[src/rtl/cp0_exc_handler.sv]
// cp0_exc_handler: coprocessor-0 exception/interrupt decision and SR/Cause/EPC/PRId storage.
// Sits beside the M stage; IntReq flushes the pipeline and redirects fetch to the handler.
module cp0_exc_handler #(
  parameter logic [31:0] PRID    = 32'h2019_0700,
  parameter logic [4:0]  EXC_INT = 5'd0
) (
  input  logic        clk,
  input  logic        reset,
  input  logic [4:0]  A1,
  input  logic [4:0]  A2,
  input  logic [31:0] DIn,
  input  logic        WE,
  input  logic        EXLClr,
  input  logic [31:0] PC,
  input  logic        BD,
  input  logic        ExcValid,
  input  logic [4:0]  ExcCodeIn,
  input  logic [5:0]  HWInt,
  output logic        IntReq,
  output logic [31:0] EPCOut,
  output logic [31:0] DOut
);

  localparam int unsigned DATA_W = 32;
  localparam int unsigned IM_W   = 6;
  localparam int unsigned CODE_W = 5;
  localparam int unsigned EPC_W  = DATA_W - 2;

  localparam logic [4:0] REG_SR    = 5'd12;
  localparam logic [4:0] REG_CAUSE = 5'd13;
  localparam logic [4:0] REG_EPC   = 5'd14;
  localparam logic [4:0] REG_PRID  = 5'd15;

  // SR fields
  logic [IM_W-1:0]   im_q,   im_d;
  logic              exl_q,  exl_d;
  logic              ie_q,   ie_d;
  // Cause fields
  logic              bd_q,   bd_d;
  logic [IM_W-1:0]   ip_q,   ip_d;
  logic [CODE_W-1:0] code_q, code_d;
  // EPC is word aligned; only bits 31:2 are stored
  logic [EPC_W-1:0]  epc_q,  epc_d;

  logic              irq_c;
  logic              exc_c;
  logic [DATA_W-1:0] epc_src_c;
  logic [DATA_W-1:0] sr_rd_c;
  logic [DATA_W-1:0] cause_rd_c;
  logic [DATA_W-1:0] epc_rd_c;
  logic              unused_pc_low_c;

  // Take decision: enabled pending interrupt or a fresh exception, both masked while in a handler
  always_comb begin
    irq_c  = (|(HWInt & im_q)) & ie_q & ~exl_q;
    exc_c  = ExcValid & ~exl_q;
    IntReq = irq_c | exc_c;
  end

  // Return address: a delay-slot instruction restarts at its branch
  always_comb begin
    epc_src_c = BD ? (PC - DATA_W'(4)) : PC;
  end

  // Low PC bits are discarded when captured into EPC
  assign unused_pc_low_c = ^epc_src_c[1:0];

  // Architected read views of the stored registers
  always_comb begin
    sr_rd_c    = {16'b0, im_q, 8'b0, exl_q, ie_q};
    cause_rd_c = {bd_q, 15'b0, ip_q, 3'b0, code_q, 2'b00};
    epc_rd_c   = {epc_q, 2'b00};
  end

  // mfc0 read mux over stored state (same-cycle mtc0 not bypassed)
  always_comb begin
    DOut = '0;
    case (A1)
      REG_SR:    DOut = sr_rd_c;
      REG_CAUSE: DOut = cause_rd_c;
      REG_EPC:   DOut = epc_rd_c;
      REG_PRID:  DOut = PRID;
      default:   DOut = '0;
    endcase
  end

  // eret target comes straight from the EPC register
  assign EPCOut = epc_rd_c;

  // Next-state: exception entry wins over mtc0/eret; eret overrides an mtc0 write of EXL
  always_comb begin
    im_d   = im_q;
    exl_d  = exl_q;
    ie_d   = ie_q;
    bd_d   = bd_q;
    code_d = code_q;
    epc_d  = epc_q;
    ip_d   = HWInt;

    if (IntReq) begin
      exl_d  = 1'b1;
      code_d = irq_c ? EXC_INT : ExcCodeIn;
      bd_d   = BD;
      epc_d  = epc_src_c[DATA_W-1:2];
    end else begin
      if (WE) begin
        case (A2)
          REG_SR: begin
            im_d  = DIn[15:10];
            exl_d = DIn[1];
            ie_d  = DIn[0];
          end
          REG_EPC: epc_d = DIn[DATA_W-1:2];
          default: ;
        endcase
      end
      if (EXLClr) begin
        exl_d = 1'b0;
      end
    end
  end

  // State registers with immediate asynchronous clear
  always_ff @(posedge clk or posedge reset) begin
    if (reset) begin
      im_q   <= '0;
      exl_q  <= 1'b0;
      ie_q   <= 1'b0;
      bd_q   <= 1'b0;
      ip_q   <= '0;
      code_q <= '0;
      epc_q  <= '0;
    end else begin
      im_q   <= im_d;
      exl_q  <= exl_d;
      ie_q   <= ie_d;
      bd_q   <= bd_d;
      ip_q   <= ip_d;
      code_q <= code_d;
      epc_q  <= epc_d;
    end
  end

endmodule

[config.mk]
export PLATFORM = ihp-sg13g2
export DESIGN_NAME = cp0_exc_handler
export DESIGN_NICKNAME = d
export VERILOG_FILES = /design/src/rtl/cp0_exc_handler.sv
export SDC_FILE = /design/constraint.sdc
export NUM_CORES = 1
export LEC_CHECK = 0
export BUFFER_PORTS_ARGS = -buffer_cell sg13g2_buf_2
export CORE_UTILIZATION = 46
export DETAILED_ROUTE_END_ITERATION = 10
export PLACE_DENSITY = 0.84
export SLEW_MARGIN = 25
export SYNTH_ARGS = -nofsm -noshare
export SYNTH_HDL_FRONTEND = slang
export SYNTH_SLANG_ARGS = --single-unit
[constraint.sdc]
create_clock -name clk -period 1.25 [get_ports clk]
set_input_delay 0 -clock clk [delete_from_list [all_inputs] [get_ports clk]]
set_output_delay 0 -clock clk [all_outputs]
set_load 0.05 [all_outputs]
==> results of run 1 <==
==> routing by layer <==
layer / up-vias / global-route usage [%] / part of all wire [%]
Metal5: - / 0 / 0
Metal4: 0 / 0.6104 / 4.6
Metal3: 118 / 15.02 / 41
Metal2: 1542 / 27.62 / 54
Metal1: 1720 / - / -
==> registers in the layout (all words and copies together), names as in the netlist <==
| register | cells |
|---|---|
| code_q | 5 |
| ip_q | 6 |
| im_q | 6 |
| epc_q | 30 |
| exl_q | 1 |
| bd_q | 1 |
| ie_q | 1 |
==> final cells by class <==
| type | count | area share [%] |
|---|---|---|
| clock inverter | 6 | 0.3988 |
| timing repair buffer | 239 | 31.60 |
| sequential | 50 | 29.91 |
| tie | 2 | 0.1773 |
| multi-input combinational | 249 | 34.37 |
| clock buffer | 9 | 1.595 |
| inverter | 29 | 1.950 |
==> what timing repair did <==
item | 4_1_cts | 5_1_grt
gates resized for setup | 2 | 6
pin swaps | 1 | 3
endpoints found under the hold margin | 34 | 1
setup buffers | 0 | 5
setup endpoints to repair | 1 | 12
hold buffers | 38 | 1
==> logic make-up (layout without fill, tap and decap cells) <==
logic type	Yosys count	count (layout)	share of synthesized area, %
xor+xnor	22	22	5.702
compound gates	81	81	14.14
mux	36	36	11.66
other cells	1	2	0.1296
flops	50	50	43.74
buf+inv	49	283	6.123
simple gates	110	110	18.50
==> critical path, cell delays in order <==
cell and delay, ps:
sg13g2_dlygate4sd3_1 360, sg13g2_buf_2 80, sg13g2_a22oi_1 130, sg13g2_and4_1 190, sg13g2_or2_2 130, sg13g2_buf_1 110, sg13g2_buf_8 90, sg13g2_buf_1 110
sg13g2_a22oi_1 100, sg13g2_inv_1 60
==> worst max path at each step <==
stage	endpoint	depth (start not counted)	slack [ps]
3_3_place_gp	im_q[5]$_DFFE_PP0P_	5	80
6_report	code_q[3]$_DFFE_PP0P_	10	2
4_1_cts	IntReq	8	6
2_1_floorplan	epc_q[16]$_DFFE_PP0P_	8	160
3_5_place_dp	epc_q[28]$_DFFE_PP0P_	7	20
5_1_grt	code_q[3]$_DFFE_PP0P_	8	-30
==> power by group through the flow <==
stage               clock network, W  registers [W]  logic, W
finish                      0.000663        0.00328   0.00259
global route                0.000740        0.00335   0.00277
CTS                         0.000668        0.00328   0.00253
detailed placement                 0        0.00330   0.00244
global placement                   0        0.00327   0.00240
floorplan                          0        0.00395  0.000873
==> stage by stage <==
step / cells / power (W)
2_1_floorplan: 350 / 0.004823
3_3_place_gp: 525 / 0.005672
3_5_place_dp: 525 / 0.005739
4_1_cts: 578 / 0.006476
5_1_grt: 584 / 0.006853
6_report: 584 / 0.006541
==> cell usage in the layout, fill, tap and decap left out, types with 3 or more instances in the layout <==
master and n:
sg13g2_nor2_1 24, sg13g2_mux2_1 36, sg13g2_o21ai_1 24, sg13g2_dlygate4sd3_1 39, sg13g2_nor3_1 11, sg13g2_nor4_1 7
sg13g2_a21oi_1 31, sg13g2_nor4_2 5, sg13g2_nand4_1 3, sg13g2_nand2_1 23, sg13g2_xor2_1 3, sg13g2_buf_2 153
sg13g2_a21o_1 4, sg13g2_xnor2_1 19, sg13g2_inv_1 34, sg13g2_a22oi_1 21, sg13g2_buf_8 10, sg13g2_or2_1 5
sg13g2_dfrbpq_1 50, sg13g2_buf_1 29, sg13g2_and2_1 14, sg13g2_buf_4 17, sg13g2_nand3_1 3
==> impl_metrics.xml, run 1 <==
<?xml version="1.0" encoding="UTF-8"?>
<metrics>
  <group name="sta">
    <metric name="setup-tns-final" unit="ps">0</metric>
    <metric name="final-hold-violation-count" unit="">0</metric>
    <metric name="timing.final.crit_period" unit="ps">1248</metric>
    <metric name="timing.max_slew.rel_slack" unit="%">87.12</metric>
    <metric name="max_clock_freq" unit="MHz">801.2</metric>
    <metric name="actual_transition_at_the_worst_max_transition_pin" unit="ps">323.0</metric>
    <metric name="number_of_setup_violations_in_the_final_report" unit="">0</metric>
    <metric name="grt_setup_unrepaired" unit="">true</metric>
    <metric name="max_fanout_violation_count" unit="">0</metric>
    <metric name="holdWs" unit="ps">9.372</metric>
    <metric name="timing_max_transition_violations_final" unit="">0</metric>
    <metric name="setup_slack" unit="ps">1.861</metric>
    <metric name="min_period_over_period" unit="%">99.85</metric>
    <metric name="finClkSkew" unit="ps">8.522</metric>
  </group>
  <group name="critical_path">
    <metric name="timing.critical_path.required" unit="ps">1360</metric>
    <metric name="startpoint_of_the_worst_setup_timing_path" unit="">HWInt[5]</metric>
    <metric name="timing.rr.end" unit="">code_q[3]$_DFFE_PP0P_</metric>
    <metric name="critical_path_arrival" unit="ps">1360</metric>
    <metric name="setup.reg_to_reg.worst_slack" unit="ps">40</metric>
    <metric name="crit-reg2reg-launch" unit="">im_q[5]$_DFFE_PP0P_</metric>
    <metric name="crit_path_max_fanout" unit="">8</metric>
    <metric name="critPathCaptureType" unit="">flip-flop</metric>
    <metric name="ff2ff_path_depth" unit="">8</metric>
    <metric name="worstSetupStartpointType" unit="">input pin</metric>
    <metric name="timing.setup.critical_path_class" unit="">in2reg</metric>
  </group>
  <group name="worst_hold_path">
    <metric name="min-delay-path-class" unit="">in2reg</metric>
    <metric name="timing.hold.worst_endpoint" unit="">epc_q[19]$_DFFE_PP0P_</metric>
    <metric name="worstHoldPathCells" unit="">3</metric>
    <metric name="hold_start" unit="">PC[21]</metric>
  </group>
  <group name="floorplanning">
    <metric name="n_tap_cell" unit="">0</metric>
    <metric name="core" unit="µm²">11630</metric>
    <metric name="core.rowCount" unit="">28</metric>
    <metric name="starting_density" unit="%">48.14</metric>
    <metric name="dieHeight" unit="µm">145.3</metric>
    <metric name="dieArea" unit="µm²">21130</metric>
    <metric name="fp.dieW" unit="µm">145.3</metric>
    <metric name="boundaryPins" unit="">156</metric>
  </group>
  <group name="detailed_routing">
    <metric name="route.detailed.wl_per_inst" unit="µm">28.07</metric>
    <metric name="drt-pass1-iter-count" unit="">4</metric>
    <metric name="first_iter_violations" unit="">270</metric>
    <metric name="dr_wl_metal4" unit="µm">761</metric>
    <metric name="dr_total_vias" unit="">3380</metric>
    <metric name="route.layer.metal2.wl" unit="µm">8889</metric>
    <metric name="drc" unit="">0</metric>
    <metric name="drtAntennaViolNets" unit="">0</metric>
    <metric name="vias_per_cell" unit="">5.788</metric>
    <metric name="routed_wl" unit="µm">16390</metric>
    <metric name="metal3RoutedLength" unit="µm">6741</metric>
  </group>
  <group name="clock_tree">
    <metric name="clock_tree_buf_depth" unit="">2</metric>
    <metric name="cts_sinks" unit="">50</metric>
    <metric name="clock_latency" unit="ps">240</metric>
    <metric name="tritoncts" unit="">built</metric>
    <metric name="clkSlewWorstSetupHoldPaths" unit="ps">50</metric>
    <metric name="ctsHtreeMaxLevel" unit="">3</metric>
    <metric name="clock-root-buffer" unit="">sg13g2_buf_4</metric>
    <metric name="tritoncts.num_buffers" unit="">9</metric>
  </group>
  <group name="run">
    <metric name="cap_violations" unit="">0</metric>
  </group>
  <group name="synth">
    <metric name="synth_most_common_cell" unit="">sg13g2_dfrbpq_1</metric>
    <metric name="synth_top_cells_by_area" unit="">sg13g2_dfrbpq_1 (44%), sg13g2_mux2_1 (12%), sg13g2_a21oi_1 (5.0%)</metric>
    <metric name="synthTopCellsByCount" unit="">sg13g2_dfrbpq_1 (50), sg13g2_mux2_1 (36), sg13g2_a21oi_1 (31)</metric>
    <metric name="post_synth_instance_area" unit="µm²">5601</metric>
    <metric name="yosys_warnings" unit="">1</metric>
    <metric name="synthesis.area_per_instance" unit="µm²">16.05</metric>
    <metric name="syn_inst" unit="">349</metric>
    <metric name="commonest_register_cell_after_synthesis" unit="">sg13g2_dfrbpq_1</metric>
    <metric name="synth_largest_area_cell" unit="">sg13g2_dfrbpq_1</metric>
    <metric name="ys_ff_latch" unit="">50</metric>
    <metric name="seq_area_frac_synth" unit="%">43.74</metric>
    <metric name="yosysUniqueCellTypes" unit="">34</metric>
    <metric name="yosysTopAreaCellShare" unit="%">43.74</metric>
  </group>
  <group name="power_and_ir_drop">
    <metric name="sw_power" unit="W">0.002259</metric>
    <metric name="intPower" unit="W">0.004281</metric>
    <metric name="p_seq_share" unit="%">50.2</metric>
    <metric name="worst_ir_drop_vdd" unit="mV">11.52</metric>
    <metric name="fraction_of_power_consumed_by_combinational_cells" unit="%">39.6</metric>
    <metric name="netSwitchingFraction" unit="%">34.54</metric>
    <metric name="clock_power_share" unit="%">10.1</metric>
    <metric name="power.density" unit="nW/µm²">798.8</metric>
    <metric name="power.static_leakage" unit="nW">282.1</metric>
  </group>
  <group name="global_route">
    <metric name="grt.total_usage" unit="%">10.39</metric>
    <metric name="vias_in_the_first_global_route" unit="">3446</metric>
    <metric name="grt_antenna_before_repair" unit="">0</metric>
    <metric name="globalRoute.totalOverflow" unit="">0</metric>
    <metric name="grt_pass1_wl" unit="µm">24770</metric>
    <metric name="grt_max_degree" unit="">9</metric>
  </group>
  <group name="layout">
    <metric name="footprint_of_the_multi_input_gates" unit="µm²">2814</metric>
    <metric name="finalCoreUtilization" unit="%">70.38</metric>
    <metric name="final-seq-area" unit="µm²">2449</metric>
    <metric name="insertedDiodeCount" unit="">0</metric>
    <metric name="area_growth_syn_to_layout" unit="%">46.19</metric>
    <metric name="layout.nets" unit="">671</metric>
    <metric name="num-fill-cells" unit="">550</metric>
    <metric name="finalInstanceArea" unit="µm²">8188</metric>
    <metric name="share_of_layout_cells_above_drive_strength_1" unit="%">32.88</metric>
  </group>
  <group name="placement">
    <metric name="placed_area" unit="µm²">7310</metric>
    <metric name="portBuffers" unit="">151</metric>
    <metric name="setup_slack_after_placement" unit="ps">16.92</metric>
    <metric name="finalWeightedCongestion" unit="">0.5824</metric>
    <metric name="hpwl_after_dpl" unit="µm">12850</metric>
  </group>
  <group name="run_status">
    <metric name="status" unit="">completed</metric>
  </group>
</metrics>
Note: power is estimated with default switching activity, not from simulation.
==> inputs of run 2 (changes only) <==
==> constraint.sdc (replaced) <==
create_clock -name clk -period 1.3 [get_ports clk]
set_input_delay 0 -clock clk [delete_from_list [all_inputs] [get_ports clk]]
set_output_delay 0 -clock clk [all_outputs]
set_load 0.05 [all_outputs]
==> impl_metrics.xml, run 2 (synthesis results as in run 1) <==
<?xml version="1.0" encoding="UTF-8"?>
<metrics>
  <group name="run_status">
    <metric name="status" unit="">completed</metric>
  </group>
  <group name="clock_tree">
    <metric name="clock_tree_buf_depth" unit="">2</metric>
    <metric name="clkSlewWorstSetupHoldPaths" unit="ps">50</metric>
    <metric name="tritoncts" unit="">built</metric>
    <metric name="clock_latency" unit="ps">230</metric>
    <metric name="tritoncts.num_buffers" unit="">9</metric>
    <metric name="cts_sinks" unit="">50</metric>
    <metric name="clock-root-buffer" unit="">sg13g2_buf_4</metric>
    <metric name="ctsHtreeMaxLevel" unit="">3</metric>
  </group>
  <group name="placement">
    <metric name="portBuffers" unit="">151</metric>
    <metric name="hpwl_after_dpl" unit="µm">12510</metric>
    <metric name="setup_slack_after_placement" unit="ps">20.00</metric>
    <metric name="finalWeightedCongestion" unit="">0.5829</metric>
  </group>
  <group name="floorplanning">
    <metric name="fp.dieW" unit="µm">145.3</metric>
    <metric name="boundaryPins" unit="">156</metric>
    <metric name="dieHeight" unit="µm">145.3</metric>
    <metric name="core.rowCount" unit="">28</metric>
    <metric name="starting_density" unit="%">48.14</metric>
    <metric name="n_tap_cell" unit="">0</metric>
    <metric name="dieArea" unit="µm²">21130</metric>
    <metric name="core" unit="µm²">11630</metric>
  </group>
  <group name="detailed_routing">
    <metric name="drt-pass1-iter-count" unit="">5</metric>
    <metric name="drc" unit="">0</metric>
    <metric name="route.detailed.wl_per_inst" unit="µm">27.62</metric>
    <metric name="dr_total_vias" unit="">3265</metric>
    <metric name="drtAntennaViolNets" unit="">0</metric>
    <metric name="vias_per_cell" unit="">5.718</metric>
    <metric name="first_iter_violations" unit="">249</metric>
    <metric name="routed_wl" unit="µm">15770</metric>
  </group>
  <group name="worst_hold_path">
    <metric name="min-delay-path-class" unit="">in2reg</metric>
    <metric name="hold_start" unit="">PC[27]</metric>
  </group>
  <group name="power_and_ir_drop">
    <metric name="power.density" unit="nW/µm²">776.1</metric>
    <metric name="total_power" unit="W">0.006126</metric>
    <metric name="power.static_leakage" unit="nW">291.9</metric>
    <metric name="worst_ir_drop_vdd" unit="mV">15.02</metric>
  </group>
  <group name="global_route">
    <metric name="grt_util_metal2" unit="%">25.77</metric>
    <metric name="grt_pass1_wl" unit="µm">23540</metric>
    <metric name="grt.total_usage" unit="%">9.818</metric>
    <metric name="grt.metal4_usage" unit="%">0.5450</metric>
    <metric name="peak_usage_layer_in_the_global_routing_report" unit="">Metal2</metric>
    <metric name="globalRoutemetal3Util" unit="%">14.46</metric>
    <metric name="globalRoute.totalOverflow" unit="">0</metric>
    <metric name="grt_antenna_before_repair" unit="">0</metric>
    <metric name="vias_in_the_first_global_route" unit="">3372</metric>
    <metric name="grt_max_degree" unit="">9</metric>
  </group>
  <group name="layout">
    <metric name="finalCoreUtilization" unit="%">67.84</metric>
    <metric name="num-fill-cells" unit="">576</metric>
    <metric name="insertedDiodeCount" unit="">0</metric>
    <metric name="largest_reg_flops" unit="">30</metric>
    <metric name="share_of_layout_cells_above_drive_strength_1" unit="%">33.27</metric>
    <metric name="layout_commonest_cell" unit="">sg13g2_buf_2</metric>
    <metric name="largest_registers" unit="">epc_q: 30 flops, im_q: 6 flops, ip_q: 6 flops</metric>
    <metric name="area_growth_syn_to_layout" unit="%">40.91</metric>
    <metric name="layout.nets" unit="">658</metric>
    <metric name="regMostFlops" unit="">epc_q</metric>
    <metric name="layout_common_cells" unit="">sg13g2_buf_2 (160), sg13g2_dfrbpq_1 (50), sg13g2_mux2_1 (36)</metric>
  </group>
  <group name="sta">
    <metric name="max_fanout_violation_count" unit="">0</metric>
    <metric name="max_clock_freq" unit="MHz">808.2</metric>
    <metric name="final-hold-violation-count" unit="">0</metric>
    <metric name="timing.max_slew.rel_slack" unit="%">87.35</metric>
    <metric name="setup-tns-final" unit="ps">0</metric>
    <metric name="grt_setup_unrepaired" unit="">false</metric>
    <metric name="number_of_setup_violations_in_the_final_report" unit="">0</metric>
    <metric name="timing_max_transition_violations_final" unit="">0</metric>
    <metric name="min_period_over_period" unit="%">95.17</metric>
    <metric name="timing.final.crit_period" unit="ps">1237</metric>
    <metric name="finClkSkew" unit="ps">7.799</metric>
    <metric name="actual_transition_at_the_worst_max_transition_pin" unit="ps">317.1</metric>
    <metric name="setup_slack" unit="ps">62.75</metric>
  </group>
  <group name="critical_path">
    <metric name="startpoint_of_the_worst_setup_timing_path" unit="">BD</metric>
    <metric name="crit_family" unit="">buffers and inverters</metric>
    <metric name="timing.critical_path.required" unit="ps">1420</metric>
    <metric name="critical_path_buf_inv_count" unit="">4</metric>
    <metric name="critical_path.cell_chain" unit="">dlygate4sd3_1, buf_2, nor2b_2, nand4_1, buf_1, buf_4, nor3_1, xnor2_1, a21oi_1</metric>
    <metric name="biggest_cell_delay_along_the_critical_path" unit="ps">340</metric>
    <metric name="timing.setup.critical_path_class" unit="">in2reg</metric>
    <metric name="timing.critical_path.slowest_stage_cell" unit="">sg13g2_dlygate4sd3_1</metric>
    <metric name="crit-reg2reg-launch" unit="">im_q[5]$_DFFE_PP0P_</metric>
    <metric name="worstSetupStartpointType" unit="">input pin</metric>
    <metric name="critical_path_arrival" unit="ps">1360</metric>
    <metric name="crit_path_max_fanout" unit="">7</metric>
    <metric name="critPathCaptureType" unit="">flip-flop</metric>
  </group>
  <group name="run">
    <metric name="cap_violations" unit="">0</metric>
  </group>
</metrics>
[run 2: report_power, final]
group | switching [W] | total, W | internal, W
Sequential | 0.000292 | 0.00315 | 0.00286
Clock | 0.000358 | 0.000628 | 0.000270
Combinational | 0.00148 | 0.00234 | 0.000863
[run 2: cell type report]
type / instances / area, µm² / share of cell area, %
repair buffers: 226 / 2263 / 28.67
multi-input cells: 249 / 2840 / 35.98
tie cells: 2 / 14.52 / 0.1839
inverters: 29 / 163.3 / 2.069
clock inverters: 6 / 32.66 / 0.4138
flip-flops and latches: 50 / 2449 / 31.03
clock buffers: 9 / 130.6 / 1.655
[run 2: path summary, 6_finish.rpt]
path                                              end  slack (ps)  depth (start not counted)
worst max-delay path            epc_q[21]$_DFFE_PP0P_          60                          9
worst min-delay path            epc_q[25]$_DFFE_PP0P_          10                          3
worst max register to register  code_q[1]$_DFFE_PP0P_          90                          7
worst min register to register  code_q[4]$_DFFE_PP0P_         330                          2
max in group asynchronous         im_q[3]$_DFFE_PP0P_         710                          4
min in group asynchronous       code_q[0]$_DFFE_PP0P_         150                          2
[run 2: worst min-delay path, delay by kind of cell]
family	cells	cell delay, ps
buf+inv	1	70
xor+xnor	1	80
compound gates	1	60
[run 2: through the flow]
stage | cell area (µm²) | cells | hold WS [ps]
3_5_place_dp | 7114 | 520 | 99.76
2_1_floorplan | 5608 | 350 | 32.23
6_report | 7893 | 571 | 10.04
5_1_grt | 7893 | 571 | 2.886
4_1_cts | 7777 | 565 | 1.681
3_3_place_gp | 7114 | 520 | 97.41
[run 2: timing repair]
| item | CTS | global route |
|---|---|---|
| hold buffers | 30 | 2 |
| gates cloned | 0 | 0 |
| resized for setup | 3 | 12 |
| setup buffers | 0 | 5 |
| endpoints found under the hold margin | 29 | 2 |
| endpoints found under the setup margin | 1 | 14 |
| pin swaps | 0 | 9 |
[run 2: per-layer routing]
| metal | vias to the layer above | wire (µm) |
|---|---|---|
| Metal4 | 2 | 471 |
| Metal1 | 1689 | - |
| Metal5 | - | 7 |
| Metal3 | 79 | 6433 |
| Metal2 | 1495 | 8860 |
==> inputs of run 3 (changes only) <==
==> constraint.sdc (replaced) <==
create_clock -name clk -period 1.2 [get_ports clk]
set_input_delay 0 -clock clk [delete_from_list [all_inputs] [get_ports clk]]
set_output_delay 0 -clock clk [all_outputs]
set_load 0.05 [all_outputs]
==> impl_metrics.xml, run 3 (synthesis results as in run 1) <==
<?xml version="1.0" encoding="UTF-8"?>
<metrics>
  <group name="critical_path">
    <metric name="critical_path_arrival" unit="ps">1280</metric>
    <metric name="critical_path_buf_inv_count" unit="">5</metric>
    <metric name="setup.reg_to_reg.worst_slack" unit="ps">50</metric>
    <metric name="crit_path_max_fanout" unit="">8</metric>
    <metric name="critPathMostFrequentCell" unit="">sg13g2_buf_8</metric>
    <metric name="critical_path.cell_chain" unit="">dlygate4sd3_1, buf_2, a22oi_1, and4_1, or2_1, buf_8, buf_8, buf_4, nand2_1, o21ai_1</metric>
    <metric name="crit_family" unit="">buffers and inverters</metric>
    <metric name="worstSetupStartpointType" unit="">input pin</metric>
    <metric name="critPathCaptureType" unit="">flip-flop</metric>
    <metric name="timing.critical_path.required" unit="ps">1300</metric>
    <metric name="biggest_cell_delay_along_the_critical_path" unit="ps">370</metric>
    <metric name="timing.critical_path.slowest_stage_cell" unit="">sg13g2_dlygate4sd3_1</metric>
    <metric name="timing.setup.critical_path_class" unit="">in2reg</metric>
  </group>
  <group name="detailed_routing">
    <metric name="route.layer.metal2.wl" unit="µm">9181</metric>
    <metric name="routed_wl" unit="µm">16660</metric>
    <metric name="metal3RoutedLength" unit="µm">6627</metric>
    <metric name="drc" unit="">0</metric>
    <metric name="dr_wl_metal4" unit="µm">853</metric>
    <metric name="routed.top_layer" unit="">Metal4</metric>
    <metric name="drtAntennaViolNets" unit="">0</metric>
    <metric name="route.detailed.wl_per_inst" unit="µm">28.10</metric>
    <metric name="vias_per_cell" unit="">5.761</metric>
    <metric name="dr_total_vias" unit="">3416</metric>
    <metric name="first_iter_violations" unit="">254</metric>
    <metric name="drt-pass1-iter-count" unit="">4</metric>
  </group>
  <group name="clock_tree">
    <metric name="clkSlewWorstSetupHoldPaths" unit="ps">50</metric>
    <metric name="cts_sinks" unit="">50</metric>
    <metric name="clock_latency" unit="ps">240</metric>
    <metric name="tritoncts.num_buffers" unit="">9</metric>
    <metric name="tritoncts" unit="">built</metric>
    <metric name="clock_tree_buf_depth" unit="">2</metric>
    <metric name="ctsHtreeMaxLevel" unit="">3</metric>
    <metric name="clock-root-buffer" unit="">sg13g2_buf_4</metric>
  </group>
  <group name="global_route">
    <metric name="grt.total_usage" unit="%">10.22</metric>
    <metric name="grt_max_degree" unit="">9</metric>
    <metric name="globalRoute.totalOverflow" unit="">0</metric>
    <metric name="grt_antenna_before_repair" unit="">0</metric>
    <metric name="vias_in_the_first_global_route" unit="">3419</metric>
    <metric name="grt_pass1_wl" unit="µm">24280</metric>
  </group>
  <group name="power_and_ir_drop">
    <metric name="power.density" unit="nW/µm²">832.7</metric>
    <metric name="worst_ir_drop_vdd" unit="mV">9.226</metric>
    <metric name="power.static_leakage" unit="nW">284.6</metric>
  </group>
  <group name="floorplanning">
    <metric name="core" unit="µm²">11630</metric>
    <metric name="n_tap_cell" unit="">0</metric>
    <metric name="dieHeight" unit="µm">145.3</metric>
    <metric name="dieArea" unit="µm²">21130</metric>
    <metric name="core.rowCount" unit="">28</metric>
    <metric name="starting_density" unit="%">48.14</metric>
    <metric name="boundaryPins" unit="">156</metric>
    <metric name="fp.dieW" unit="µm">145.3</metric>
  </group>
  <group name="sta">
    <metric name="max_clock_freq" unit="MHz">849.8</metric>
    <metric name="timing.final.crit_period" unit="ps">1177</metric>
    <metric name="timing.max_slew.rel_slack" unit="%">87.07</metric>
    <metric name="final-hold-violation-count" unit="">0</metric>
    <metric name="min_period_over_period" unit="%">98.06</metric>
    <metric name="max_fanout_violation_count" unit="">0</metric>
    <metric name="finClkSkew" unit="ps">6.606</metric>
    <metric name="number_of_setup_violations_in_the_final_report" unit="">0</metric>
    <metric name="actual_transition_at_the_worst_max_transition_pin" unit="ps">324.2</metric>
    <metric name="setup-tns-final" unit="ps">0</metric>
    <metric name="timing_max_transition_violations_final" unit="">0</metric>
  </group>
  <group name="layout">
    <metric name="largest_reg_flops" unit="">30</metric>
    <metric name="largest_registers" unit="">epc_q: 30 flops, im_q: 6 flops, ip_q: 6 flops</metric>
    <metric name="final_non_filler_cells" unit="">593</metric>
    <metric name="regMostFlops" unit="">epc_q</metric>
    <metric name="layout_commonest_cell" unit="">sg13g2_buf_2</metric>
    <metric name="insertedDiodeCount" unit="">0</metric>
    <metric name="finalCoreUtilization" unit="%">70.66</metric>
    <metric name="layout.nets" unit="">680</metric>
    <metric name="area_growth_syn_to_layout" unit="%">46.78</metric>
    <metric name="layout_common_cells" unit="">sg13g2_buf_2 (154), sg13g2_dfrbpq_1 (47), sg13g2_buf_1 (46)</metric>
    <metric name="share_of_layout_cells_above_drive_strength_1" unit="%">32.04</metric>
    <metric name="finalInstanceArea" unit="µm²">8221</metric>
  </group>
  <group name="worst_hold_path">
    <metric name="min-delay-path-class" unit="">in2reg</metric>
  </group>
  <group name="run">
    <metric name="cap_violations" unit="">0</metric>
  </group>
  <group name="run_status">
    <metric name="status" unit="">completed</metric>
  </group>
  <group name="placement">
    <metric name="finalWeightedCongestion" unit="">0.5797</metric>
    <metric name="dp_cells" unit="">526</metric>
    <metric name="placed_area" unit="µm²">7243</metric>
    <metric name="hpwl_after_dpl" unit="µm">12860</metric>
    <metric name="portBuffers" unit="">151</metric>
  </group>
</metrics>
[run 3: power breakdown]
group          internal, W  switching, W
logic              0.00108       0.00166
registers          0.00311      0.000318
clock network     0.000292      0.000388
total              0.00448       0.00236
[run 3: layout make-up]
class	count	area (µm²)
multi-input cells	249	2811
inverters	29	170.6
tie cells	2	14.52
repair buffers	248	2607
clock buffers	9	130.6
flip-flops and latches	50	2455
fillers	524	3413
clock inverters	6	32.66
[run 3: metal layers]
metal	global-route usage, %	vias up
Metal2	27.40	1542
Metal1	-	1733
Metal5	0	-
Metal3	14.49	141
Metal4	0.7412	0
[run 3: repair_timing]
item	in CTS	in global routing
endpoints found under the hold margin	32	3
gates resized for setup	5	10
setup buffers	4	15
pin swaps	2	14
gates cloned	0	0
endpoints found under the setup margin	1	35
hold buffers	33	3
[run 3: worst register-to-register path: stages (launching register included)]
cell	delay [ps]
sg13g2_dfrbpq_2	200
sg13g2_a22oi_1	130
sg13g2_and4_1	190
sg13g2_or2_1	90
sg13g2_buf_8	100
sg13g2_buf_8	90
sg13g2_buf_4	110
sg13g2_nand2_1	60
sg13g2_o21ai_1	50
[run 3: path summary, 6_finish.rpt]
path / startpoint / to / cells past startpoint
max: HWInt[2] / epc_q[11]$_DFFE_PP0P_ / 10
min: PC[18] / epc_q[16]$_DFFE_PP0P_ / 3
max reg2reg: im_q[5]$_DFFE_PP0P_ / epc_q[11]$_DFFE_PP0P_ / 8
min reg2reg: code_q[0]$_DFFE_PP0P_ / code_q[0]$_DFFE_PP0P_ / 2
max in group asynchronous: reset / ie_q$_DFFE_PP0P_ / 5
min in group asynchronous: reset / epc_q[28]$_DFFE_PP0P_ / 2
[run 3: through the flow]
stage | power, W | hold slack, ps | setup slack, ps
2_1_floorplan | 0.005024 | 32.23 | 110.9
5_1_grt | 0.007140 | 2.858 | -20.10
6_report | 0.006846 | 6.876 | 23.26
3_5_place_dp | 0.005958 | 100.4 | 31.41
4_1_cts | 0.006732 | 1.172 | 6.248
3_3_place_gp | 0.005860 | 97.67 | 64.36
